File: src/rtl/shift_pkg.sv
// Shared definitions for the pipelined right shifter: operation encodings and default sizing.
package shift_pkg;

  localparam logic [1:0] SHR_LOGICAL = 2'b00;
  localparam logic [1:0] SHR_ARITH   = 2'b01;
  localparam logic [1:0] SHR_ROTATE  = 2'b10;

  localparam int SHR_DEFAULT_OPERAND_WIDTH = 16;
  localparam int SHR_DEFAULT_SHAMT_WIDTH   = 4;
  localparam int SHR_NUM_STAGES            = SHR_DEFAULT_SHAMT_WIDTH;

endpackage

File: src/rtl/shift_right_stage.sv
// One pipeline stage of the right shifter: conditionally shifts by 2^STAGE_IDX on entry
// and holds valid/data/control while the downstream stage is stalled.
module shift_right_stage
  import shift_pkg::*;
#(
  parameter int OPERAND_WIDTH = SHR_DEFAULT_OPERAND_WIDTH,
  parameter int SHAMT_WIDTH   = SHR_DEFAULT_SHAMT_WIDTH,
  parameter int STAGE_IDX     = 0
) (
  input  logic                     clk,
  input  logic                     rst,
  input  logic                     in_valid,
  input  logic [OPERAND_WIDTH-1:0] in_data,
  input  logic [SHAMT_WIDTH-1:0]   in_shamt,
  input  logic [1:0]               in_oper,
  input  logic                     next_advance,
  output logic                     advance,
  output logic                     valid,
  output logic [OPERAND_WIDTH-1:0] data,
  output logic [SHAMT_WIDTH-1:0]   shamt,
  output logic [1:0]               oper
);

  localparam int SHIFT = 1 << STAGE_IDX;

  logic [OPERAND_WIDTH-1:0] shifted;

  // Arithmetic fill uses the current MSB, which always equals the original sign bit
  // because every earlier arithmetic stage replicated it.
  always_comb begin
    shifted = in_data;
    if (in_shamt[STAGE_IDX]) begin
      case (in_oper)
        SHR_ARITH:  shifted = {{SHIFT{in_data[OPERAND_WIDTH-1]}}, in_data[OPERAND_WIDTH-1:SHIFT]};
        SHR_ROTATE: shifted = {in_data[SHIFT-1:0], in_data[OPERAND_WIDTH-1:SHIFT]};
        default:    shifted = {{SHIFT{1'b0}}, in_data[OPERAND_WIDTH-1:SHIFT]};
      endcase
    end
  end

  assign advance = !valid || next_advance;

  always_ff @(posedge clk or posedge rst) begin
    if (rst) begin
      valid <= 1'b0;
      data  <= '0;
      shamt <= '0;
      oper  <= SHR_LOGICAL;
    end else if (advance) begin
      valid <= in_valid;
      if (in_valid) begin
        data  <= shifted;
        shamt <= in_shamt;
        oper  <= in_oper;
      end
    end
  end

endmodule

File: src/rtl/shift_right_pipe.sv
// Pipelined right shifter/rotator, one stage per shift-amount bit, valid/ready on both ends.
// Optional single-cycle bypass path enabled by defining SHR_PIPE_BYPASS_EN.
module shift_right_pipe
  import shift_pkg::*;
#(
  parameter int OPERAND_WIDTH = SHR_DEFAULT_OPERAND_WIDTH,
  parameter int SHAMT_WIDTH   = SHR_DEFAULT_SHAMT_WIDTH
) (
  input  logic                     clk,
  input  logic                     rst,
  input  logic                     in_valid,
  output logic                     in_ready,
  input  logic [OPERAND_WIDTH-1:0] In,
  input  logic [SHAMT_WIDTH-1:0]   ShAmt,
  input  logic [1:0]               Oper,
`ifdef SHR_PIPE_BYPASS_EN
  input  logic                     bypass,
`endif
  output logic                     out_valid,
  input  logic                     out_ready,
  output logic [OPERAND_WIDTH-1:0] result
);

  localparam int LAST = SHAMT_WIDTH - 1;

  logic [SHAMT_WIDTH-1:0]   stg_valid;
  logic [SHAMT_WIDTH-1:0]   stg_adv;
  logic [SHAMT_WIDTH-1:0]   nxt_adv;
  logic [SHAMT_WIDTH-1:0]   feed_valid;
  logic [OPERAND_WIDTH-1:0] stg_data  [SHAMT_WIDTH];
  logic [OPERAND_WIDTH-1:0] feed_data [SHAMT_WIDTH];
  logic [SHAMT_WIDTH-1:0]   stg_shamt [SHAMT_WIDTH];
  logic [SHAMT_WIDTH-1:0]   feed_shamt[SHAMT_WIDTH];
  logic [1:0]               stg_oper  [SHAMT_WIDTH];
  logic [1:0]               feed_oper [SHAMT_WIDTH];
  logic                     s0_valid;

`ifdef SHR_PIPE_BYPASS_EN
  logic                     upper_empty;
  logic                     byp_xfer;
  logic [SHAMT_WIDTH-1:0]   byp_amt;
  logic [OPERAND_WIDTH-1:0] byp_data;

  // Bypass only when nothing is ahead of the last stage, so ordering can never be violated.
  assign upper_empty = ~|stg_valid[LAST-1:0];
  assign in_ready    = bypass ? (upper_empty && stg_adv[LAST]) : stg_adv[0];
  assign byp_xfer    = in_valid && bypass && in_ready;
  assign s0_valid    = in_valid && !bypass;

  // The last stage still applies its own top-bit shift, so only the lower bits are done here.
  always_comb begin
    byp_amt          = ShAmt;
    byp_amt[LAST]    = 1'b0;
    case (Oper)
      SHR_ARITH:  byp_data = $signed(In) >>> byp_amt;
      SHR_ROTATE: byp_data = (In >> byp_amt) | (In << (OPERAND_WIDTH - int'(byp_amt)));
      default:    byp_data = In >> byp_amt;
    endcase
  end
`else
  assign in_ready = stg_adv[0];
  assign s0_valid = in_valid;
`endif

  for (genvar k = 0; k < SHAMT_WIDTH; k++) begin : g_stage
    if (k == 0) begin : g_feed
      assign feed_valid[k] = s0_valid;
      assign feed_data[k]  = In;
      assign feed_shamt[k] = ShAmt;
      assign feed_oper[k]  = Oper;
`ifdef SHR_PIPE_BYPASS_EN
    end else if (k == LAST) begin : g_feed
      assign feed_valid[k] = stg_valid[k-1] || byp_xfer;
      assign feed_data[k]  = byp_xfer ? byp_data : stg_data[k-1];
      assign feed_shamt[k] = byp_xfer ? ShAmt    : stg_shamt[k-1];
      assign feed_oper[k]  = byp_xfer ? Oper     : stg_oper[k-1];
`endif
    end else begin : g_feed
      assign feed_valid[k] = stg_valid[k-1];
      assign feed_data[k]  = stg_data[k-1];
      assign feed_shamt[k] = stg_shamt[k-1];
      assign feed_oper[k]  = stg_oper[k-1];
    end

    if (k == LAST) begin : g_next
      assign nxt_adv[k] = out_ready;
    end else begin : g_next
      assign nxt_adv[k] = stg_adv[k+1];
    end

    shift_right_stage #(
      .OPERAND_WIDTH (OPERAND_WIDTH),
      .SHAMT_WIDTH   (SHAMT_WIDTH),
      .STAGE_IDX     (k)
    ) u_stage (
      .clk          (clk),
      .rst          (rst),
      .in_valid     (feed_valid[k]),
      .in_data      (feed_data[k]),
      .in_shamt     (feed_shamt[k]),
      .in_oper      (feed_oper[k]),
      .next_advance (nxt_adv[k]),
      .advance      (stg_adv[k]),
      .valid        (stg_valid[k]),
      .data         (stg_data[k]),
      .shamt        (stg_shamt[k]),
      .oper         (stg_oper[k])
    );
  end

  assign out_valid = stg_valid[LAST];
  assign result    = stg_data[LAST];

endmodule

File: config.mk
export PLATFORM = ihp-sg13g2
export DESIGN_NAME = shift_right_pipe
export DESIGN_NICKNAME = d
export VERILOG_FILES = /design/src/rtl/shift_pkg.sv /design/src/rtl/shift_right_stage.sv /design/src/rtl/shift_right_pipe.sv
export SDC_FILE = /design/constraint.sdc
export NUM_CORES = 1
export LEC_CHECK = 0
export BUFFER_PORTS_ARGS = -buffer_cell sg13g2_buf_2
export CAP_MARGIN = 20
export CORE_MARGIN = 22
export CORE_UTILIZATION = 41
export CTS_CLUSTER_SIZE = 7
export DETAILED_ROUTE_END_ITERATION = 12
export HOLD_SLACK_MARGIN = 0.12
export PLACE_DENSITY = 0.6
export SKIP_CTS_REPAIR_TIMING = 1
export SYNTH_ARGS = -nofsm -noshare
export SYNTH_HDL_FRONTEND = slang
export SYNTH_SLANG_ARGS = --single-unit
File: constraint.sdc
create_clock -name clk -period 3 [get_ports clk]
set_input_delay 0.45 -clock clk [delete_from_list [all_inputs] [get_ports clk]]
set_output_delay 0.45 -clock clk [all_outputs]
set_load 0.01 [all_outputs]
# == Word level (Yosys, flattened, before mapping) ==
# Index checks and enable logic that the tools add are counted.
# totals
reg_bits,86
output_inout_bits,18
word_cells,42
# op_classes
eq_ne,8
mux,8
reduce_logical,12
# ops
operator,n
16-bit one-hot mux with 2 select lines,4
16-bit two-way mux,4
2-bit by 1-bit equality test with 1-bit output (second input constant),4
2-bit equality test (second input constant),4
2-bit AND reduction,4
1-bit logical NOT,4
1-bit logical OR,4

# == Longest topological paths before layout ==
# Gate-level depths: netlist of the first run.
# depth
ltp_word,6
ltp_mapped,6

# == Cells and area by module ==
# From an unflattened synthesis of the first run, not the netlist that was laid out.
# hier_totals
cells_unflattened,353
hier_area_um2,8253.7
# by_module_without_submodules
mod,n_inst,cells_each,area_per_inst_um2,seq_area_each_um2
shift_right_stage (g_stage[3].u_stage),1,108,2162.8,1126.7
shift_right_stage (g_stage[2].u_stage),1,88,2082.9,1126.7
shift_right_stage (g_stage[1].u_stage),1,80,2017.6,1126.7
shift_right_stage (g_stage[0].u_stage),1,77,1990.4,1126.7

# == Least setup slack after synthesis of the first run ==
# Ideal clock, no wire load.
# synth_timing
path_kind,input -> register
startpoint,in out_ready
endpoint,reg g_stage[0].u_stage.data[0]
setup_time_ns,0.118
t_arrival_ns,1.107
slack_ns,1.776
path_stages,6
cell_sequence,nand3b_1 or2_1 and2_1 buf_4 buf_8 mux2_1
# synth_via
elab_chain_cells,5
# synth_lines
element,line,source
start: declaration,shift_right_pipe.sv:20,"input logic out_ready,"
1-bit logical OR (4 in a row),shift_right_stage.sv:41,assign advance = !valid || next_advance;
via in_ready,shift_right_pipe.sv:12,"output logic in_ready,"
2-bit AND reduction (no source line),n/a,
end signal: assignment,shift_right_stage.sv:52,data <= shifted;
end: declaration,shift_right_stage.sv:19,"output logic [OPERAND_WIDTH-1:0] data,"
# The timed path passes the listed nets, and every way through them passes these cells.
# A chain may end at the register's enable or synchronous reset.

# == Worst setup path after layout of the first run ==
# layout_timing
startpoint,reg g_stage[3].u_stage.valid
endpoint,reg g_stage[1].u_stage.data[11]
# layout_via
elab_chain_cells,5
# layout_lines
element,line,source
start: declaration,shift_right_stage.sv:18,"output logic valid,"
start signal: assignment,shift_right_stage.sv:50,valid <= in_valid;
1-bit logical NOT,shift_right_stage.sv:41,
1-bit logical OR (3 in a row),shift_right_stage.sv:41,
2-bit AND reduction (no source line),n/a,
end signal: assignment,shift_right_stage.sv:52,
end: declaration,shift_right_stage.sv:19,
# Every way passes these cells.

==> results of run 1 <==
## Yosys cell counts
master	count	area, sq um
dfrbpq_1	80	3920
o21ai_1	62	562
nand2_1	52	377
mux2_1	44	798
a21oi_1	43	390
nor2b_1	37	336
buf_1	18	131
nand3b_1	7	88.9
buf_2	6	54.4
nand2b_1	5	45.4
nand3_1	4	36.3
and2_1	3	27.2
inv_1	3	16.3
a22oi_1	2	21.7
buf_8	2	47.2
a21o_1	1	12.7
and4_1	1	14.5
buf_4	1	14.5
nor2_1	1	7.26
or2_1	1	9.07
## worst reg2reg max path, delay by kind of cell, from the launching register on
kind	cells	stage delay (ps)
AND/OR/NAND/NOR	1	140
buffers and inverters	3	580
AO/OA/AOI/OAI	2	360
flip-flops	1	200
## per-layer routing
| layer | vias up | GRT usage, % | wire, microns |
|---|---|---|---|
| Metal4 | 0 | 0 | 40 |
| Metal5 | - | 0 | 0 |
| Metal3 | 9 | 7.92 | 4590 |
| Metal2 | 1074 | 11.9 | 5610 |
| Metal1 | 1503 | - | - |
## state kept, by name, indices dropped and copies added (netlist names)
| register | count |
|---|---|
| g_stage.u_stage.data | 64 |
| g_stage.u_stage.shamt | 6 |
| g_stage.u_stage.oper | 6 |
| g_stage.u_stage.valid | 4 |
## path summary, 6_finish.rpt
kind,slack (ps),end,start
max,1590,g_stage[1].u_stage.data[11]$_DFFE_PP0P_,g_stage[3].u_stage.valid$_DFFE_PP0P_
min,280,g_stage[3].u_stage.data[5]$_DFFE_PP0P_,g_stage[3].u_stage.data[5]$_DFFE_PP0P_
max reg2reg,1590,g_stage[1].u_stage.data[11]$_DFFE_PP0P_,g_stage[3].u_stage.valid$_DFFE_PP0P_
min reg2reg,280,g_stage[3].u_stage.data[5]$_DFFE_PP0P_,g_stage[3].u_stage.data[5]$_DFFE_PP0P_
max in group asynchronous,1780,g_stage[2].u_stage.data[1]$_DFFE_PP0P_,rst
min in group asynchronous,470,g_stage[3].u_stage.data[15]$_DFFE_PP0P_,rst
## where the power goes
group,internal (mW),switching [mW]
clock,0.401,0.254
sequential,1.88,0.158
combinational,0.298,0.303
total,2.58,0.714
## through the flow
step,cell area (sq um),utilization [%],instances,setup WS (ps)
global placement,7360,44.2,431,1330
finish,7750,46.5,448,1590
detailed placement,7360,44.2,431,1270
global route,7750,46.5,448,1440
CTS,7750,46.5,448,1590
floorplan,6910,-,373,954
## area by class of cell
class                           instances  area, sq um  area share, %
Timing Repair Buffer                   85          695           8.97
Inverter                                3         16.3          0.211
Clock buffer                           17          392           5.06
Sequential cell                        80         3920           50.6
Multi-Input combinational cell        263         2730           35.2
## kinds of logic (layout without fill, tap and decap cells)
logic type             count (synthesis)  count (layout)  synth area share, %
muxes                                 44              44                 11.6
and+or+nand+nor                      111             111                 13.6
buffers and inverters                 30             105                 3.81
DFF                                   80              80                 56.7
AOI/OAI and AO/OA                    108             108                 14.3
==> impl_metrics.toml, run 1 <==
[sta]
fmax_mhz = 710
min_period_ps = 1410
whs_ps = 279
finalCritPeriodShare_pct = 46.9
setup_violations = 0
timing.final.hold_violations = 0
slew_viol_final = 0
drv_fanout = 1
max_slew_margin_pct = 86.7
worst_slew_pin_slew_ps = 334
skew_ps = 5.91
rsz0062_at_grt = "false"
fin_setup_tns_ps = 0

[detailed_routing]
finalWirelength_mm = 10.2
ant_nets = 0
avgRoutedWirePerCell_microns = 22.9
first_pass_iters = 4
drt_iter0_drc = 91
vias = 2586
viasPerCell = 5.77
drc = 0

[global_route]
grt_util_all_layers_pct = 4.85
grt_pass1_wl_mm = 16.8
grt_pass1_vias = 2734
grt_antenna_before_repair = 0
grt_max_degree = 17
gr-total-overflow = 0

[final_layout]
n_antenna_cell = 0
drive_gt1_share_pct = 13.4
final_common_cell = "dfrbpq_1"
syn_to_final_growth_pct = 12.2
fill_cells = 983
layout.nets = 476
layout_common_cells = "dfrbpq_1, o21ai_1, nand2_1"

[floorplanning]
core_area_sq_um = 16700
taps = 0
die_area_sq_um = 30200
design.portCount = 44
fp.dieW_microns = 174
initial_utilization_pct = 41.5
chipHeight_microns = 174
rows = 34

[worst_setup_path]
required_ps = 3210
crit_family = "buffers and inverters"
path_common_cell = "buf_1"
cp_slowest_stage_delay_ps = 260
path_cells = "nand2b_1 > o21ai_1 > buf_1 > buf_1 > buf_1 > o21ai_1"
rr_worst_depth = 6
end_kind = "register"
worst-path-buf-inv = 3
crit_path_top_delay_cell = "o21ai_1"
worstSetupStartpointType = "register"
cp.depth = 6
crit_type = "register to register"
critPathArrivalTime_ps = 1610
crit_fanout = 8

[clock_tree]
cts_tree = "done"
cts-root-buf = "buf_4"
clkLatencyLatePin_ps = 330
clock-sinks = 80
htreeDepth = 4
clk_pin_slew_worst_paths_ps = 40
clockBufferDepth = 2
cts_buffers = 17

[power]
power_mw = 3.29
p_per_area_nw_per_um2 = 425
cellLeakagePower_nw = 600
ir_drop_uv = 5330

[place]
gp_congestion = 0.512
hpwl_mm = 8.27
port_buffers = 43

[worst_hold_path]
whs_path_depth = 2
hold_class = "register to register"

[job]
drv_cap = 0

[run_status]
violations = "max-fanout violations"
outcome = "finished with violations"

[synthesis]
ys_seq_area_share_pct = 56.7
synth_area_sq_um = 6910
yosysUniqueCellTypes = 20
ys_warn_count = 1
syn-mean-instance-area_sq_um = 18.5
synth-seq-cells = 80
syn_inst = 373
synth_fp_nets = 399
Power figures use the tool's default switching activity.
==> run 2: changes to the inputs <==
ABC_AREA = 1   (was not set)
PLACE_DENSITY = 0.59   (was 0.6)
clock period = 1.4 ns   (was 3 ns; I/O delays follow)
==> run 2 against run 1 <==
  * Utilization grew 0.67 points
  * Non-clock buffer count increased by 22
  * First-iteration DRC count is 7.7% higher
  * Die area up 4.1%
  * Clock power rose by 110%
  * Global-route usage grew 0.54 points
  * Count of clock-buffer cells in the layout stayed put
  * The flow still finishes with violations (max-fanout violations)
  * Setup slack worse by 1500 ps
  * Via count increased by 26%
  * Worst hold slack got worse by 150 ps
  * Area after synthesis increased by 5.5%
==> impl_metrics.toml, run 2 <==
[run_status]
outcome = "finished with violations"
violations = "max-fanout violations"

[final_layout]
final_common_cell = "nand2_1"
layout_common_cells = "nand2_1, dfrbpq_1, o21ai_1"
syn_to_final_growth_pct = 13.9
largest-register = "g_stage.u_stage.data"
drive_gt1_share_pct = 12.1
reg_top3 = "g_stage.u_stage.data x64, g_stage.u_stage.oper x6, g_stage.u_stage.shamt x6"
finalNonFillerCells = 580
register_area_sq_um = 3920
fill_cells = 1062
utilization_pct = 47.2
n_antenna_cell = 0
multi_input_area_sq_um = 2770
layout.nets = 608
largest_reg_flops = 64

[power]
p_per_area_nw_per_um2 = 896
power_mw = 7.44
clkPwrFrac_pct = 18.9
combPwrFrac_pct = 21.3
seqPwrFrac_pct = 59.8
ir_drop_uv = 8480
cellLeakagePower_nw = 619
power.internal_mw = 5.69
swShare_pct = 23.5
p_switching_mw = 1.75

[sta]
setup_violations = 0
drv_fanout = 1
fmax_mhz = 768
skew_ps = 3.37
max_slew_margin_pct = 86.5
slew_viol_final = 0
min_period_ps = 1300
timing.final.hold_violations = 0
finalCritPeriodShare_pct = 93.0
worst_slew_pin_slew_ps = 337

[worst_setup_path]
reg2reg_from = "g_stage[3].u_stage.valid$_DFFE_PP0P_"
critPathArrivalTime_ps = 1090
end_kind = "output port"
crit_fanout = 5
rr_worst_depth = 9
crit_type = "register to output port"
worstSetupStartpointType = "register"
required_ps = 1190
rrSetupSlack_ps = 330
r2r-end = "g_stage[0].u_stage.data[4]$_DFFE_PP0P_"

[worst_hold_path]
hold_class = "input pin to register"
whs_path_depth = 4
min-delay-start = "out_ready"
hold_end = "g_stage[2].u_stage.valid$_DFFE_PP0P_"

[floorplanning]
design.portCount = 44
taps = 0
rows = 35
initial_utilization_pct = 41.5
fp.dieW_microns = 177
die_area_sq_um = 31500
core_area_sq_um = 17600
chipHeight_microns = 177

[clock_tree]
clock-sinks = 80
cts_buffers = 17
clkLatencyLatePin_ps = 330
htreeDepth = 4
clk_pin_slew_worst_paths_ps = 30
cts_tree = "done"
clockBufferDepth = 2
cts-root-buf = "buf_4"

[place]
hpwl_mm = 9.58
gp_congestion = 0.511
placed_cells = 554
port_buffers = 43

[global_route]
grt_util_all_layers_pct = 5.39
grt_pass1_vias = 3343
grt_max_degree = 17
gr-total-overflow = 0
grt_pass1_wl_mm = 19.5
grt_antenna_before_repair = 0

[synthesis]
ys.flop_type = "dfrbpq_1"
ys_warn_count = 1
yosysTopAreaCellShare_pct = 53.7
yosysTopAreaCell = "dfrbpq_1"
synth-seq-cells = 80
ys_seq_area_share_pct = 53.7
synth_common_cells = "nand2_1, dfrbpq_1, o21ai_1"
syn-mean-instance-area_sq_um = 15.0
synth_fp_nets = 511
synth_most_common_cell = "nand2_1"
synthTopCellsByArea = "dfrbpq_1, nand2_1, o21ai_1"
syn_inst = 485
yosysUniqueCellTypes = 16
synth_area_sq_um = 7290

[detailed_routing]
drc = 0
vias = 3267
finalWirelength_mm = 11.9
drt_iter0_drc = 98
wl_metal4_microns = 129
metal2_length_mm = 6.53
ant_nets = 0
first_pass_iters = 4
viasPerCell = 5.63
wl_metal3_mm = 5.23
avgRoutedWirePerCell_microns = 20.5

[job]
drv_cap = 0
[run 2: changes by cell type after synthesis, moves of 5 or more]
cell	previous run	this run
nand3_1	4	44
a21oi_1	43	31
mux2_1	44	13
nand3b_1	7	0
nand2_1	52	129
nor2b_1	37	0
o21ai_1	62	71
inv_1	3	55
buf_1	18	13
nor2_1	1	24
[run 2: metal layers]
layer / up-vias / track usage (%) / share of wire, %
Metal4: 0 / 0 / 1.1
Metal3: 32 / 8.72 / 44
Metal5: - / 0 / 0
Metal2: 1414 / 13.4 / 55
Metal1: 1821 / - / -
[run 2: worst max-delay path: stages (launching register included)]
cell	delay (ps)
dfrbpq_1	190
inv_1	60
nor2_2	70
nand4_1	110
buf_2	120
buf_1	110
buf_2	100
[run 2: layout make-up]
type	count	share of cell area (%)
clock buffer	17	4.72
inverter	55	3.63
multi-input combinational	321	33.3
sequential	80	47.2
timing repair buffer	107	11.1
[run 2: kinds of logic (layout without fill, tap and decap cells)]
family / after synthesis / after routing / synth area share [%]
buffers and inverters: 84 / 179 / 8.34
AOI/OAI and AO/OA: 102 / 102 / 12.7
and+or+nand+nor: 206 / 206 / 22.0
DFF: 80 / 80 / 53.7
muxes: 13 / 13 / 3.23
[run 2: worst max path at each step]
stage                                              start                                endpoint  slack (ps)
finish              g_stage[3].u_stage.valid$_DFFE_PP0P_                                in_ready         100
global route        g_stage[3].u_stage.valid$_DFFE_PP0P_                                in_ready         -30
CTS                 g_stage[3].u_stage.valid$_DFFE_PP0P_                                in_ready          40
detailed placement                             out_ready  g_stage[0].u_stage.data[6]$_DFFE_PP0P_         270
global placement                               out_ready  g_stage[2].u_stage.data[8]$_DFFE_PP0P_         300
floorplan                                            rst  g_stage[0].u_stage.data[0]$_DFFE_PP0P_         290
[run 2: power by group through the flow]
stage	Combinational, mW	Clock, mW	Sequential, mW
3_5_place_dp	1.60	0	4.49
2_1_floorplan	1.12	0	4.42
4_1_cts	1.61	1.44	4.46
3_3_place_gp	1.57	0	4.47
6_report	1.59	1.40	4.45
5_1_grt	1.83	1.52	4.52
[run 2: stage by stage]
step	cell area, sq um	hold slack, ps	worst slack [ps]	setup TNS (ps)
finish	8300	126	97.9	0
global route	8300	133	-27.2	-27.2
CTS	8170	36.2	44.7	0
detailed placement	7780	279	275	0
global placement	7780	278	302	0
floorplan	7290	265	286	0
==> run 3: changes to the inputs <==
CORE_UTILIZATION = 55   (was 41)
PLACE_DENSITY = 0.76   (was 0.59)
==> run 3 against run 2 <==
  * The run still ends with max-fanout violations unresolved
  * Critical endpoint unchanged
  * Flip-flop and latch count stayed put
  * Largest power group unchanged
  * Sequential power hardly changed
  * Power is 0.30% higher
  * Fmax is 2.9% higher
  * Register-to-register slack worse by 60 ps
  * Critical path type unchanged
  * Worst hold slack better by 14 ps
  * Combinational power hardly changed
==> impl_metrics.toml, run 3 (synthesized netlist as in run 2, its figures left out) <==
[global_route]
gr-total-overflow = 0
grt_antenna_before_repair = 0
grt_pass1_wl_mm = 18.9
grt_max_degree = 17
grt_pass1_vias = 3269
grt_util_all_layers_pct = 6.43

[sta]
finalCritPeriodShare_pct = 90.4
setup_ws_ps = 135
skew_ps = 4.26
fin_setup_tns_ps = 0
timing.final.hold_violations = 0
min_period_ps = 1270
fmax_mhz = 790
max_slew_margin_pct = 86.7
slew_viol_final = 0
setup_violations = 0
worst_slew_pin_slew_ps = 334
drv_fanout = 1
whs_ps = 140

[final_layout]
final_common_cell = "nand2_1"
largest-register = "g_stage.u_stage.data"
reg_top3 = "g_stage.u_stage.data x64, g_stage.u_stage.oper x6, g_stage.u_stage.shamt x6"
utilization_pct = 64.4
drive_gt1_share_pct = 12.2
register_area_sq_um = 3920
finalNonFillerCells = 588
fill_cells = 684
layout_common_cells = "nand2_1, dfrbpq_1, o21ai_1"
syn_to_final_growth_pct = 15.0
layout.nets = 616
n_antenna_cell = 0
multi_input_area_sq_um = 2770
largest_reg_flops = 64
design_area_sq_um = 8380

[detailed_routing]
first_pass_iters = 4
finalWirelength_mm = 11.5
drc = 0
vias = 3288
drt_iter0_drc = 144
viasPerCell = 5.59
avgRoutedWirePerCell_microns = 19.6
ant_nets = 0

[clock_tree]
clockBufferDepth = 2
cts-root-buf = "buf_4"
cts_tree = "done"
cts_buffers = 17
htreeDepth = 4
clkLatencyLatePin_ps = 330
clock-sinks = 80
clk_pin_slew_worst_paths_ps = 30

[power]
ir_drop_uv = 11100
power_mw = 7.46
cellLeakagePower_nw = 335
p_per_area_nw_per_um2 = 890

[worst_setup_path]
rrSetupSlack_ps = 270
crit_path_top_delay_cell = "dfrbpq_1"
end_kind = "output port"
path_common_cell = "buf_2"
worstSetupStartpointType = "register"
critPathArrivalTime_ps = 1060
crit_type = "register to output port"
crit_fanout = 6
path_cells = "inv_1 > nor2_2 > nand4_1 > buf_2 > buf_2"
cp_slowest_stage_delay_ps = 200
required_ps = 1190

[run_status]
violations = "max-fanout violations"
outcome = "finished with violations"

[floorplanning]
core_area_sq_um = 13000
rows = 30
fp.dieW_microns = 159
initial_utilization_pct = 56.1
die_area_sq_um = 25300
taps = 0
design.portCount = 44
chipHeight_microns = 159

[place]
gp_congestion = 0.520
pre_cts_slack_ps = 288
post_dp_cell_area_sq_um = 7840
port_buffers = 43
placed_cells = 559
hpwl_mm = 9.28

[job]
drv_cap = 0

[worst_hold_path]
hold_class = "input pin to register"
## run 3: cell types whose count changed in the layout (fill, tap and decap cells not counted)
cell,previous run,this run
buf_1,53,59
buf_8,16,17
buf_4,1,2
## run 3: power by group
| part | total [mW] | internal, mW | switching [mW] |
|---|---|---|---|
| Clock | 1.40 | 0.860 | 0.535 |
| Sequential | 4.45 | 4.15 | 0.299 |
| Combinational | 1.62 | 0.703 | 0.914 |
## run 3: worst paths after layout
check                                                         from                                      end  cells after the start
max                           g_stage[3].u_stage.valid$_DFFE_PP0P_                                 in_ready                      5
max in group asynchronous                                      rst  g_stage[2].u_stage.data[12]$_DFFE_PP0P_                      5
min reg2reg                g_stage[3].u_stage.data[12]$_DFFE_PP0P_  g_stage[3].u_stage.data[12]$_DFFE_PP0P_                      2
max reg2reg                   g_stage[3].u_stage.valid$_DFFE_PP0P_   g_stage[0].u_stage.data[4]$_DFFE_PP0P_                      9
min                                                          In[8]   g_stage[0].u_stage.data[7]$_DFFE_PP0P_                      5
min in group asynchronous                                      rst   g_stage[1].u_stage.data[5]$_DFFE_PP0P_                      3
## run 3: metal layers
metal | wire length (microns) | share of wire (%) | vias to the layer above | global-route usage (%)
Metal5 | 0 | 0 | - | 0
Metal4 | 413 | 3.6 | 0 | 0.161
Metal3 | 4770 | 41 | 64 | 9.80
Metal2 | 6360 | 55 | 1385 | 16.6
Metal1 | - | - | 1839 | -
## run 3: cell type report
class,count,area share [%]
repair buffers,115,12.0
inverters,55,3.59
flip-flops and latches,80,46.7
clock buffers,17,4.67
multi-input cells,321,33.0
## run 3: critical path, delay by kind of cell (launching register included)
| family | cells | cell delay, ps |
|---|---|---|
| flops | 1 | 200 |
| simple gates | 2 | 220 |
| buf+inv | 3 | 300 |
